[src/rtl/program_loader.sv]
// Boot-time loader: assembles a big-endian byte stream into 32-bit words and writes them
// to instruction memory, holding the CPU in reset until done. Optional macro: LOADER_CHECKSUM_EN.
module program_loader #(
  parameter logic [31:0] BASE_ADDR   = 32'd0,
  parameter int          DEPTH_WORDS = 64
) (
  input  logic        clk,
  input  logic        rst,
  input  logic        start,
  input  logic        byte_valid,
  input  logic [7:0]  byte_data,
  output logic        byte_ready,
  output logic        initialize,
  output logic [31:0] instruction_initialize_data,
  output logic [31:0] instruction_initialize_address,
  output logic        cpu_rst,
  output logic        busy,
  output logic        done,
  output logic        error
);

  typedef enum logic [2:0] {
    S_IDLE, S_HDR, S_ASM, S_WRITE, S_CHK, S_DONE, S_ERR
  } state_t;

  state_t      state_q, state_d;
  logic [1:0]  byte_cnt_q, byte_cnt_d;
  logic [7:0]  hdr_hi_q, hdr_hi_d;
  logic [23:0] shift_q, shift_d;
  logic [15:0] n_words_q, n_words_d;
  logic [15:0] word_idx_q, word_idx_d;
  logic [31:0] data_q, data_d;
  logic [31:0] addr_q, addr_d;
`ifdef LOADER_CHECKSUM_EN
  logic [7:0]  csum_q, csum_d;
  localparam state_t S_AFTER_PAYLOAD = S_CHK;
`else
  localparam state_t S_AFTER_PAYLOAD = S_DONE;
`endif

  logic        accept;
  logic [15:0] hdr_word;

  always_comb begin
    state_d    = state_q;
    byte_cnt_d = byte_cnt_q;
    hdr_hi_d   = hdr_hi_q;
    shift_d    = shift_q;
    n_words_d  = n_words_q;
    word_idx_d = word_idx_q;
    data_d     = data_q;
    addr_d     = addr_q;
`ifdef LOADER_CHECKSUM_EN
    csum_d     = csum_q;
`endif
    byte_ready = (state_q == S_HDR) || (state_q == S_ASM) || (state_q == S_CHK);
    initialize = (state_q == S_WRITE);
    busy       = byte_ready || initialize;
    done       = (state_q == S_DONE);
    error      = (state_q == S_ERR);
    cpu_rst    = (state_q != S_DONE);
    accept     = byte_valid && byte_ready;
    hdr_word   = {hdr_hi_q, byte_data};

    case (state_q)
      S_IDLE, S_DONE, S_ERR: begin
        if (start) begin
          state_d    = S_HDR;
          byte_cnt_d = 2'd0;
        end
      end
      S_HDR: begin
        if (accept) begin
          if (byte_cnt_q == 2'd0) begin
            hdr_hi_d   = byte_data;
            byte_cnt_d = 2'd1;
          end else begin
            byte_cnt_d = 2'd0;
            n_words_d  = hdr_word;
            word_idx_d = 16'd0;
`ifdef LOADER_CHECKSUM_EN
            csum_d     = 8'd0;
`endif
            if (hdr_word == 16'd0)
              state_d = S_AFTER_PAYLOAD;
            else if ({16'd0, hdr_word} > 32'(DEPTH_WORDS))
              state_d = S_ERR;
            else
              state_d = S_ASM;
          end
        end
      end
      S_ASM: begin
        if (accept) begin
          shift_d    = {shift_q[15:0], byte_data};
          byte_cnt_d = 2'(byte_cnt_q + 2'd1);
`ifdef LOADER_CHECKSUM_EN
          csum_d     = csum_q ^ byte_data;
`endif
          // Latch data and address on the 4th byte so both are stable through WRITE.
          if (byte_cnt_q == 2'd3) begin
            data_d  = {shift_q, byte_data};
            addr_d  = BASE_ADDR + {14'd0, word_idx_q, 2'b00};
            state_d = S_WRITE;
          end
        end
      end
      S_WRITE: begin
        word_idx_d = word_idx_q + 16'd1;
        if (word_idx_q + 16'd1 == n_words_q)
          state_d = S_AFTER_PAYLOAD;
        else
          state_d = S_ASM;
      end
      S_CHK: begin
`ifdef LOADER_CHECKSUM_EN
        if (accept)
          state_d = (byte_data == csum_q) ? S_DONE : S_ERR;
`endif
      end
      default: state_d = S_IDLE;
    endcase
  end

  always_ff @(posedge clk) begin
    if (!rst) begin
      state_q    <= S_IDLE;
      byte_cnt_q <= 2'd0;
      hdr_hi_q   <= 8'd0;
      shift_q    <= 24'd0;
      n_words_q  <= 16'd0;
      word_idx_q <= 16'd0;
      data_q     <= 32'd0;
      addr_q     <= 32'd0;
`ifdef LOADER_CHECKSUM_EN
      csum_q     <= 8'd0;
`endif
    end else begin
      state_q    <= state_d;
      byte_cnt_q <= byte_cnt_d;
      hdr_hi_q   <= hdr_hi_d;
      shift_q    <= shift_d;
      n_words_q  <= n_words_d;
      word_idx_q <= word_idx_d;
      data_q     <= data_d;
      addr_q     <= addr_d;
`ifdef LOADER_CHECKSUM_EN
      csum_q     <= csum_d;
`endif
    end
  end

  assign instruction_initialize_data    = data_q;
  assign instruction_initialize_address = addr_q;

endmodule

[config.mk]
export PLATFORM = asap7
export DESIGN_NAME = program_loader
export DESIGN_NICKNAME = d
export VERILOG_FILES = /design/src/rtl/program_loader.sv
export SDC_FILE = /design/constraint.sdc
export NUM_CORES = 1
export LEC_CHECK = 0
export ABC_AREA = 1
export BUFFER_PORTS_ARGS = -buffer_cell BUFx2_ASAP7_75t_R
export CAP_MARGIN = 20
export CORE_MARGIN = 1
export CORE_UTILIZATION = 40
export CORNER = BC
export CTS_CLUSTER_DIAMETER = 5
export CTS_CLUSTER_SIZE = 10
export DETAILED_ROUTE_END_ITERATION = 6
export GPL_TIMING_DRIVEN = 0
export SLEW_MARGIN = 15
export SYNTH_ARGS = -nofsm -noshare
export SYNTH_HDL_FRONTEND = slang
export SYNTH_SLANG_ARGS = --single-unit
[constraint.sdc]
# times in ps, capacitances in fF
create_clock -name clk -period 260 [get_ports clk]
set_input_delay 65 -clock clk [delete_from_list [all_inputs] [get_ports clk]]
set_output_delay 65 -clock clk [all_outputs]
set_load 10 [all_outputs]
# Yosys cells after proc, flatten, opt, wreduce, memory -nomap -nowiden
# Index checks and enable logic that the tools add are counted.
totals:
  register_bits: 117
  latchBits: 0
  ram_bits: 0
  mem_bits_ro: 0
  memories: 0
op_classes:
  n_addsub: 2
  multipliers: 0
  div: 0
  order_cmp: 1
  eq_ne: 14
  n_shift: 0
  muxes: 17
  n_bitwise: 2
  n_reduce_logical: 17
op_table:
  columns: ["cell", "n"]
  rows:
  - ["16-bit 2-to-1 mux", 2]
  - ["16-bit one-hot mux with 2 select lines", 1]
  - ["3-bit 2-to-1 mux", 8]
  - ["16-bit by 1-bit adder with 16-bit output, second input constant", 1]
  - ["16-bit == test", 1]
  - ["16-bit by 7-bit greater-than comparator with 1-bit output, second input constant", 1]
  - ["16-bit zero test", 1]
  - ["3-bit one-hot mux with 5 select lines", 1]
  - ["3-bit AND reduction", 4]
  - ["3-bit == test, second input constant", 3]
  - ["2-bit != test, second input constant", 4]
  - ["3-bit by 2-bit == test with 1-bit output, second input constant", 2]
  - ["2-bit 2-to-1 mux", 3]
  - ["2-bit one-hot mux with 3 select lines", 1]
  - ["6-bit AND reduction", 1]
  - ["4-bit AND reduction", 1]
  - ["3-bit by 1-bit == test with 1-bit output, second input constant", 1]
  - ["3-bit zero test", 1]
  - ["1-bit logical OR", 3]
  - ["3-bit != test, second input constant", 1]
  - ["3-bit nonzero test", 1]
  - ["3-bit OR reduction", 1]
  - ["2-bit by 1-bit adder with 2-bit output, second input constant", 1]
  - ["2-bit == test, second input constant", 1]
  - ["other kinds (7)", 8]

# Depth between registers and ports, before layout
# Gate-level depths: netlist (run 1).
logic_depth:
  ltp_word: 6
  depth_mapped: 14
  ltp_nobuf: 13

# Least setup slack after synthesis (run 1)
# No wires, ideal clock.
synth_path:
  kind: "register to output"
  startpoint: "reg state_q[1]"
  endpoint: "out busy"
  arrival_ps: 165.5
  t_required_ps: 195.0
  setup_slack_ps: 29.5
  stages_incl_launch_ff: 5
  cell_sequence: "DFFHQNx1 INVx1 AND3x1 BUFx3 OR4x1"
synth_lines:
  columns: ["element", "line", "rtl"]
  rows:
  - ["start, declared", "26", "state_t state_q, state_d;"]
  - ["start signal, assigned", "139", "state_q <= state_d;"]
  - ["3-bit by 2-bit == test with 1-bit output", "57", "initialize = (state_q == S_WRITE);"]
  - ["via initialize", "13", "output logic initialize,"]
  - ["1-bit logical OR", "58", "busy = byte_ready || initialize;"]
  - ["end, declared", "17", "output logic busy,"]
# The timed path passes the listed nets, and every way through them passes these cells.

# Worst setup path in the final report (run 1)
layout_path:
  startpoint: "reg state_q[1]"
  endpoint: "out byte_ready"
layout_via:
  elab_chain_len: 3
layout_rtl:
  columns: ["element", "line", "rtl"]
  rows:
  - ["3-bit by 1-bit == test with 1-bit output or 3-bit by 2-bit == test with 1-bit output (tied branches)", "56", "byte_ready = (state_q == S_HDR) || (state_q == S_ASM) || (state_q == S_CHK);"]
  - ["1-bit logical OR", "56", null]
  - ["1-bit logical OR *", "56", null]
  - ["end, declared", "12", "output logic byte_ready,"]
# Every way passes the cells marked *; elsewhere a longest branch is shown, timed or not.

==> results of run 1 <==
==> per-stage QoR <==
stage,instance area [sq um],setup TNS (ps),worst slack [ps],std cells
finish,102,-3.21,-3.21,926
global route,102,-14.3,-9.83,926
floorplan,85.7,0,29.5,711
detailed placement,93.5,0,12.8,882
CTS,102,-10.0,-5.16,926
global placement,93.5,0,15.4,882
==> cells in the final DEF (no fill, tap or decap), drive strengths merged, types with 13 or more instances in the layout <==
cell,count
AND2,21
AND3,14
AO21,29
AOI21,27
BUF,159
DFFHQN,117
INV,140
NAND2,46
NOR2,39
OA21,121
OA211,26
OAI21,14
TIELO,16
XOR2,13
==> state kept, by name (all words and copies together) (netlist names) <==
| register | cells |
|---|---|
| instruction_initialize_data | 32 |
| shift_q | 24 |
| instruction_initialize_address | 16 |
| n_words_q | 16 |
| word_idx_q | 16 |
| hdr_hi_q | 8 |
| state_q | 3 |
| byte_cnt_q | 2 |
==> critical path: cells and delay by family (launching register included) <==
family                 cells  cell delay (ps)
AO/OA/AOI/OAI              1               19
buffers and inverters      2               34
flip-flops                 1               47
AND/OR/NAND/NOR            2               36
==> metal layers <==
layer | GRT usage | routed length (um) | up-vias | share of wire
M1 | - | - | 2431 | -
M2 | 0.190 | 758 | 3222 | 0.44
M3 | 0.147 | 790 | 265 | 0.46
M4 | 0.0248 | 122 | 53 | 0.071
M5 | 0.0214 | 44 | 0 | 0.026
M6 | 0 | 0 | 0 | 0
M7 | 0 | 0 | - | 0
==> power by group <==
part / internal, mW / switching, mW / total [mW]
sequential: 0.794 / 0.0408 / 0.834
combinational: 0.282 / 0.360 / 0.642
clock: 0.712 / 0.310 / 1.02
total: 1.79 / 0.711 / 2.50
==> timing repair <==
| item | CTS | global route |
|---|---|---|
| setup endpoints to repair | 5 | 5 |
| resized for setup | 25 | 5 |
| pin swaps | 5 | 2 |
| gates cloned | 0 | 0 |
| setup buffers | 13 | 1 |
| endpoints found under the hold margin | 0 | 0 |
==> cell type report <==
cell class	count	area, sq um	area share
Buffer	52	3.97	0.0388
Tie cell	16	0.700	0.00685
Inverter	136	6.01	0.0588
Timing Repair Buffer	79	6.33	0.0619
Clock inverter	4	0.365	0.00357
Sequential cell	117	34.1	0.334
Multi-Input combinational cell	388	41.1	0.402
Clock buffer	28	6.44	0.0631
Tap cell	106	3.09	0.0303
==> worst min path at each step <==
stage	from	endpoint	slack, ps	cells after the start
5_1_grt	byte_data[3]	n_words_q[3]	22	2
3_5_place_dp	n_words_q[11]	n_words_q[11]	39	1
2_1_floorplan	n_words_q[0]	n_words_q[0]	37	1
3_3_place_gp	n_words_q[6]	n_words_q[6]	38	1
6_report	byte_data[3]	n_words_q[3]	25	2
4_1_cts	byte_data[3]	n_words_q[3]	22	2
==> cells by family after synthesis <==
kind of cell | count (synthesis) | synth area share
other cells | 1 | 0.000514
compound gates | 232 | 0.289
xor+xnor | 13 | 0.0250
simple gates | 143 | 0.166
buf+inv | 190 | 0.118
flops | 117 | 0.401
==> impl_metrics.py, run 1 <==
metrics = {
    "run_status": {
        "status": "finished, violations left",
        "violations": "setup timing",
    },
    "finish": {
        "drive_above_1_share": 0.440,
        "nets": 819,
        "antenna_cells": 0,
        "finalCoreUtilization": 0.491,
        "fillers": 1114,
        "area_delta_synth_final_pct": 20.1,
    },
    "timing": {
        "fin_crit_ps": 263,
        "maxSlewHeadroom": 0.831,
        "rsz0062_at_grt": "true",
        "finalCritPeriodShare": 1.01,
        "hold_violations": 0,
        "fin_ws_ps": -3.21,
        "fmax_mhz": 3800,
        "hold_ws_ps": 24.6,
        "drv_slew": 0,
        "finalClockSkew_ps": 3.57,
        "final-setup-viol-count": 1,
        "tightest_slew_ps": 54.0,
    },
    "die": {
        "core_area_sq_um": 208,
        "start_util": 0.409,
        "row_count": 53,
        "dieArea_sq_um": 275,
        "die-width_um": 16.6,
        "pin_count": 82,
        "die_y_um": 16.6,
    },
    "clocking": {
        "clock-sinks": 117,
        "cts_hold_buf": 0,
        "cts.clk_slew.worst_paths_ps": 11,
        "max-clock-path-buffers": 2,
        "htree_levels": 4,
        "cts_buffers": 17,
        "root_buffer": "BUFx4",
        "cts_tree": "done",
        "clock_latency_ps": 61,
    },
    "synthesis": {
        "yosysMostFrequentCell": "INVx1",
        "yosysSeqAreaShare": 0.401,
        "synth_cell_types": 30,
        "synth_area_leaders": "DFFHQNx1, OA21x2, INVx1",
        "yosysWarnings": 1,
        "syn-cell-area_sq_um": 85.1,
        "synthFlopType": "DFFHQNx1",
        "synth_top_area_share": 0.401,
        "synth_common_cells": "INVx1, OA21x2, DFFHQNx1",
        "ys_ff_latch": 117,
        "synth_cells": 696,
        "synth_top_area_cell": "DFFHQNx1",
        "async_reset_ff_frac": 0,
        "syn_area_per_cell_sq_um": 0.122,
    },
    "route": {
        "vias": 5971,
        "drtAntennaViolNets": 0,
        "firstDrtPassIters": 4,
        "drc": 0,
        "routed_wl_mm": 1.72,
        "wl_per_cell_um": 1.85,
        "drt-initial-drc-count": 97,
        "routed_via_density": 6.45,
    },
    "worst_setup_path": {
        "slowest_delay_ps": 47,
        "timing.rr.start": "word_idx_q[5]",
        "cp_max_fo": 4,
        "startpoint_type": "flip-flop",
        "cp_cell_sequence": "BUFx6f > AND3x4 > OR2x2 > AO21x1 > BUFx6f",
        "r2r_end": "state_q[1]",
        "rrSetupSlack_ps": 14,
        "endpoint": "byte_ready",
        "cpMaxStageDelayCell": "DFFHQNx2",
        "endpoint_kind": "output port",
        "cpMostUsedCell": "BUFx6f",
        "cp.required_ps": 195,
        "critPathLaunch": "state_q[1]",
        "r2r_cells": 12,
        "arrival_ps": 198,
        "critPathKind": "reg2out",
    },
    "global_route": {
        "grt_max_degree": 17,
        "grt_pass1_wl_mm": 2.80,
        "overflow": 0,
        "track_usage": 0.0784,
        "grt_pass1_vias": 5678,
    },
    "placed_design": {
        "hpwl_mm": 1.32,
        "place.gp.congestion": 0.554,
        "port_buffers": 65,
    },
    "pwr": {
        "ir_worst_vdd_uv": 8050,
        "powerDensity_mw_per_mm2": 24500,
        "power_mw": 2.50,
        "p_leak_nw": 72.9,
    },
    "job": {
        "drv_cap": 0,
    },
    "hold_path": {
        "hold_class": "in2reg",
    },
}
Note: power is estimated with default switching activity, not from simulation.
==> run 2: changes to the inputs <==
--- a/config.mk
+++ b/config.mk
@@ -6,7 +6,7 @@
 export NUM_CORES = 1
 export LEC_CHECK = 0
 export ABC_AREA = 1
-export BUFFER_PORTS_ARGS = -buffer_cell BUFx2_ASAP7_75t_R
+export BUFFER_PORTS_ARGS = -buffer_cell BUFx4_ASAP7_75t_R
 export CAP_MARGIN = 20
 export CORE_MARGIN = 1
 export CORE_UTILIZATION = 40
==> impl_metrics.py, run 2 (same netlist as run 1, synthesis figures left out) <==
metrics = {
    "hold_path": {
        "worstHoldPathCells": 2,
        "hold_class": "in2reg",
        "worstHoldStart": "byte_data[3]",
        "min_to": "n_words_q[3]",
    },
    "pwr": {
        "swShare": 0.296,
        "p_sw_uw": 739,
        "powerDensity_mw_per_mm2": 24000,
        "pwr-share-comb": 0.268,
        "power.internal_mw": 1.76,
        "p_leak_nw": 75.8,
        "power_mw": 2.50,
        "seqPwrFrac": 0.333,
        "ir_worst_vdd_uv": 7220,
        "p_clk_frac": 0.399,
    },
    "die": {
        "dieArea_sq_um": 275,
        "start_util": 0.409,
        "pin_count": 82,
        "core_area_sq_um": 208,
        "die_y_um": 16.6,
        "row_count": 53,
        "die-width_um": 16.6,
    },
    "route": {
        "drc": 0,
        "firstDrtPassIters": 4,
        "routed_wl_mm": 1.74,
        "drtAntennaViolNets": 0,
        "routed_via_density": 6.44,
        "vias": 5983,
        "drt-initial-drc-count": 127,
        "wl_per_cell_um": 1.87,
    },
    "placed_design": {
        "place.gp.congestion": 0.551,
        "hpwl_mm": 1.33,
        "placed_area_sq_um": 95.4,
        "port_buffers": 65,
    },
    "finish": {
        "largest_reg_flops": 32,
        "final_cell_mix": "INVx1, OA21x2, DFFHQNx1",
        "area_delta_synth_final_pct": 22.6,
        "antenna_cells": 0,
        "mostFrequentLayoutCell": "INVx1",
        "nets": 822,
        "drive_above_1_share": 0.442,
        "finalInstanceArea_sq_um": 104,
    },
    "global_route": {
        "grt_pass1_vias": 5723,
        "track_usage": 0.0793,
        "grt_pass1_wl_mm": 2.84,
        "grt_max_degree": 17,
        "overflow": 0,
    },
    "worst_setup_path": {
        "rrSetupSlack_ps": 15,
        "timing.rr.start": "state_q[0]",
        "cp.required_ps": 195,
        "endpoint_kind": "output port",
        "r2r_end": "word_idx_q[15]",
        "startpoint_type": "flip-flop",
        "r2r_cells": 11,
        "arrival_ps": 200,
        "critPathKind": "reg2out",
        "cp_max_fo": 6,
    },
    "clocking": {
        "max-clock-path-buffers": 2,
        "cts_hold_buf": 0,
        "clock-sinks": 117,
        "cts_tree": "done",
        "cts_buffers": 17,
        "root_buffer": "BUFx4",
        "cts.clk_slew.worst_paths_ps": 12,
        "clock_latency_ps": 61,
        "htree_levels": 4,
    },
    "timing": {
        "finalCritPeriodShare": 1.02,
        "finalClockSkew_ps": 3.84,
        "rsz0062_at_grt": "true",
        "tightest_slew_ps": 55.5,
        "hold_ws_ps": 27.9,
        "fin_ws_ps": -5.27,
        "fin_crit_ps": 265,
        "drv_slew": 0,
        "tns_ps": -7.45,
        "maxSlewHeadroom": 0.827,
        "fmax_mhz": 3770,
        "final-setup-viol-count": 2,
        "hold_violations": 0,
    },
    "run_status": {
        "status": "finished, violations left",
        "violations": "setup timing",
    },
    "job": {
        "drv_cap": 0,
    },
}
[run 2: cell types whose count changed in the layout (fill, tap and decap cells not counted)]
cell,change
BUFx2,-61
BUFx3,-2
INVx5,+6
BUFx4f,-2
AND3x2,-1
BUFx12,+1
INVx3,-1
BUFx24,-1
BUFx6f,+4
AND3x4,+1
BUFx4,+60
INVx6,-1
[run 2: final cells by class]
| class | instances | area (sq um) |
|---|---|---|
| Clock inverter | 8 | 0.787 |
| Clock buffer | 24 | 5.82 |
| Inverter | 136 | 6.01 |
| Tie cell | 16 | 0.700 |
| Fill cell | 1107 | 104 |
| Timing Repair Buffer | 82 | 8.54 |
| Multi-Input combinational cell | 388 | 41.2 |
| Tap cell | 106 | 3.09 |
| Sequential cell | 117 | 34.1 |
| Buffer | 52 | 4.02 |
[run 2: timing repair]
item,CTS,global route
endpoints found under the hold margin,0,0
setup buffers,14,3
pin swaps,3,4
endpoints found under the setup margin,5,5
gates resized for setup,24,7
[run 2: power groups by stage]
stage / Clock [mW] / Sequential (mW) / Combinational [mW]
finish: 0.998 / 0.833 / 0.669
global route: 1.03 / 0.836 / 0.698
CTS: 1.00 / 0.834 / 0.655
detailed placement: 0 / 0.857 / 0.583
global placement: 0 / 0.856 / 0.577
floorplan: 0 / 0.851 / 0.501
[run 2: metrics by stage]
step / worst slack [ps] / util / std cells
finish: -5.27 / 0.502 / 929
global route: -11.8 / 0.502 / 929
global placement: 15.5 / 0.459 / 882
floorplan: 29.5 / - / 711
CTS: -6.89 / 0.500 / 927
detailed placement: 14.4 / 0.459 / 882
[run 2: worst max-delay path: stages, from the launching register on]
cell and delay, ps:
DFFHQNx1 37, BUFx6f 17, BUFx6f 13, AND3x4 16, OR2x2 18, AO21x1 18, BUFx6f 17
[run 2: how the worst max path moves through the flow]
stage,slack (ps),cells after the start,from,to
finish,-5,6,state_q[2],byte_ready
detailed placement,14,12,word_idx_q[5],state_q[1]
CTS,-7,6,state_q[2],byte_ready
global route,-12,5,state_q[1],byte_ready
floorplan,29,4,state_q[1],busy
global placement,16,12,word_idx_q[5],state_q[1]
[run 2: routing by layer]
metal | part of all wire | wire length [um] | track usage
M2 | 0.44 | 760 | 0.189
M5 | 0.027 | 47 | 0.0242
M7 | 0 | 0 | 0
M3 | 0.47 | 812 | 0.151
M6 | 0 | 0 | 0
M4 | 0.068 | 119 | 0.0238
==> run 3: changes to the inputs <==
--- a/config.mk
+++ b/config.mk
@@ -8,6 +8,7 @@
 export ABC_AREA = 1
 export BUFFER_PORTS_ARGS = -buffer_cell BUFx4_ASAP7_75t_R
 export CAP_MARGIN = 20
+export CORE_ASPECT_RATIO = 0.7
 export CORE_MARGIN = 1
 export CORE_UTILIZATION = 40
 export CORNER = BC
==> impl_metrics.py, run 3 (same netlist as run 1, synthesis figures left out) <==
metrics = {
    "route": {
        "vias": 6091,
        "routed_via_density": 6.72,
        "routed_wl_mm": 1.81,
        "wl_m3_um": 769,
        "drc": 0,
        "dr_wl_m4_um": 130,
        "wl_m2_um": 870,
        "drtAntennaViolNets": 0,
        "firstDrtPassIters": 4,
        "wl_per_cell_um": 2.00,
        "drt-initial-drc-count": 138,
    },
    "worst_setup_path": {
        "critPathTopFamily": "flip-flops",
        "cp_cell_sequence": "BUFx6f > AND3x4 > OR2x2 > AO21x1 > BUFx6f",
        "cp.required_ps": 195,
        "endpoint_kind": "output port",
        "r2r_end": "state_q[1]",
        "timing.rr.start": "word_idx_q[5]",
        "arrival_ps": 199,
        "cpMaxStageDelayCell": "DFFHQNx2",
        "rrSetupSlack_ps": 15,
        "cpMostUsedCell": "BUFx6f",
        "cp_max_fo": 4,
        "r2r_cells": 12,
        "slowest_delay_ps": 46,
        "startpoint_type": "flip-flop",
        "path_buf_inv": 2,
        "critPathKind": "reg2out",
    },
    "timing": {
        "finalClockSkew_ps": 3.35,
        "maxSlewHeadroom": 0.823,
        "drv_slew": 0,
        "finalCritPeriodShare": 1.01,
        "fin_crit_ps": 264,
        "tightest_slew_ps": 56.7,
        "rsz0062_at_grt": "true",
        "final-setup-viol-count": 1,
        "fin_ws_ps": -3.83,
        "tns_ps": -3.83,
        "fmax_mhz": 3790,
        "hold_violations": 0,
    },
    "clocking": {
        "root_buffer": "BUFx4",
        "cts_hold_buf": 0,
        "clock-sinks": 117,
        "cts_tree": "done",
        "htree_levels": 4,
        "max-clock-path-buffers": 2,
        "cts.clk_slew.worst_paths_ps": 11,
        "cts_buffers": 17,
        "clock_latency_ps": 61,
    },
    "pwr": {
        "seqPwrFrac": 0.330,
        "p_sw_uw": 716,
        "power.internal_mw": 1.81,
        "ir_worst_vdd_uv": 7170,
        "p_clk_frac": 0.412,
        "p_leak_nw": 75.6,
        "powerDensity_mw_per_mm2": 24400,
        "pwr-share-comb": 0.258,
        "swShare": 0.283,
    },
    "global_route": {
        "grt.m3_usage": 0.143,
        "gr-max-usage-layer": "M2",
        "grtUsagem2": 0.214,
        "grt_max_degree": 17,
        "grt.m4_usage": 0.0273,
        "grt_pass1_vias": 5540,
        "overflow": 0,
        "track_usage": 0.0830,
        "grt_pass1_wl_mm": 2.85,
    },
    "hold_path": {
        "worstHoldPathCells": 2,
        "worstHoldStart": "byte_data[2]",
        "min_to": "n_words_q[2]",
        "hold_class": "in2reg",
    },
    "finish": {
        "final_cell_mix": "INVx1, OA21x2, DFFHQNx1",
        "nets": 819,
        "area_delta_synth_final_pct": 21.8,
        "largest_reg_flops": 32,
        "antenna_cells": 0,
        "drive_above_1_share": 0.441,
        "mostFrequentLayoutCell": "INVx1",
        "finalInstanceArea_sq_um": 104,
    },
    "die": {
        "pin_count": 82,
        "dieArea_sq_um": 276,
        "die-width_um": 19.4,
        "die_y_um": 14.2,
        "core_area_sq_um": 207,
        "row_count": 44,
        "start_util": 0.412,
    },
    "placed_design": {
        "pre_cts_slack_ps": 9.11,
        "placed_area_sq_um": 94.9,
        "hpwl_mm": 1.37,
        "port_buffers": 65,
        "place.gp.congestion": 0.572,
    },
    "run_status": {
        "violations": "setup timing",
        "status": "finished, violations left",
    },
    "job": {
        "drv_cap": 0,
    },
}
## run 3: how the worst max path moves through the flow
stage | cells past startpoint | to | from
5_1_grt | 5 | byte_ready | state_q[1]
3_5_place_dp | 12 | state_q[1] | word_idx_q[5]
6_report | 5 | byte_ready | state_q[1]
2_1_floorplan | 4 | busy | state_q[1]
3_3_place_gp | 12 | state_q[1] | word_idx_q[5]
4_1_cts | 5 | busy | state_q[0]
## run 3: routing by layer
| metal | up-vias | part of all wire |
|---|---|---|
| M6 | 0 | 0 |
| M3 | 286 | 0.42 |
| M2 | 3322 | 0.48 |
| M1 | 2429 | - |
| M5 | 0 | 0.023 |
| M4 | 54 | 0.072 |
| M7 | - | 0 |
## run 3: worst reg2reg max path, stage delays in order, from the launching register on
cell,delay [ps]
DFFHQNx1,51
NOR2x1,23
NAND2x2,22
INVx1,10
NAND2x1,22
NOR2x1,15
NOR2x1,14
XOR2x2,23
NAND3x1,14
INVx1,10
NAND2x1,10
OAI21x1,10
AOI21x1,10
## run 3: power groups by stage
stage	Clock (mW)	Combinational, mW	Sequential [mW]
after global placement	0	0.578	0.856
after floorplan	0	0.501	0.851
after global routing	1.07	0.679	0.837
final	1.04	0.652	0.834
after detailed placement	0	0.582	0.857
after CTS	1.05	0.648	0.835
## run 3: area by class of cell
| class | count | area (sq um) |
|---|---|---|
| Multi-Input combinational cell | 388 | 41.2 |
| Tie cell | 16 | 0.700 |
| Timing Repair Buffer | 79 | 8.14 |
| Inverter | 136 | 6.01 |
| Clock buffer | 27 | 6.52 |
| Tap cell | 88 | 2.57 |
| Sequential cell | 117 | 34.1 |
| Clock inverter | 4 | 0.365 |
| Buffer | 52 | 4.02 |
| Fill cell | 1059 | 103 |
## run 3: timing repair
| item | 4_1_cts | 5_1_grt |
|---|---|---|
| setup buffers | 12 | 2 |
| endpoints found under the setup margin | 5 | 7 |
| pin swaps | 4 | 3 |
| gates resized for setup | 24 | 5 |
## run 3: metrics by stage
step / power (mW) / util / hold slack, ps / instances
floorplan: 1.35 / - / 37.5 / 711
global placement: 1.43 / 0.459 / 38.5 / 864
detailed placement: 1.44 / 0.459 / 38.8 / 864
CTS: 2.53 / 0.501 / 26.4 / 906
global route: 2.59 / 0.502 / 26.1 / 907
finish: 2.53 / 0.502 / 28.9 / 907
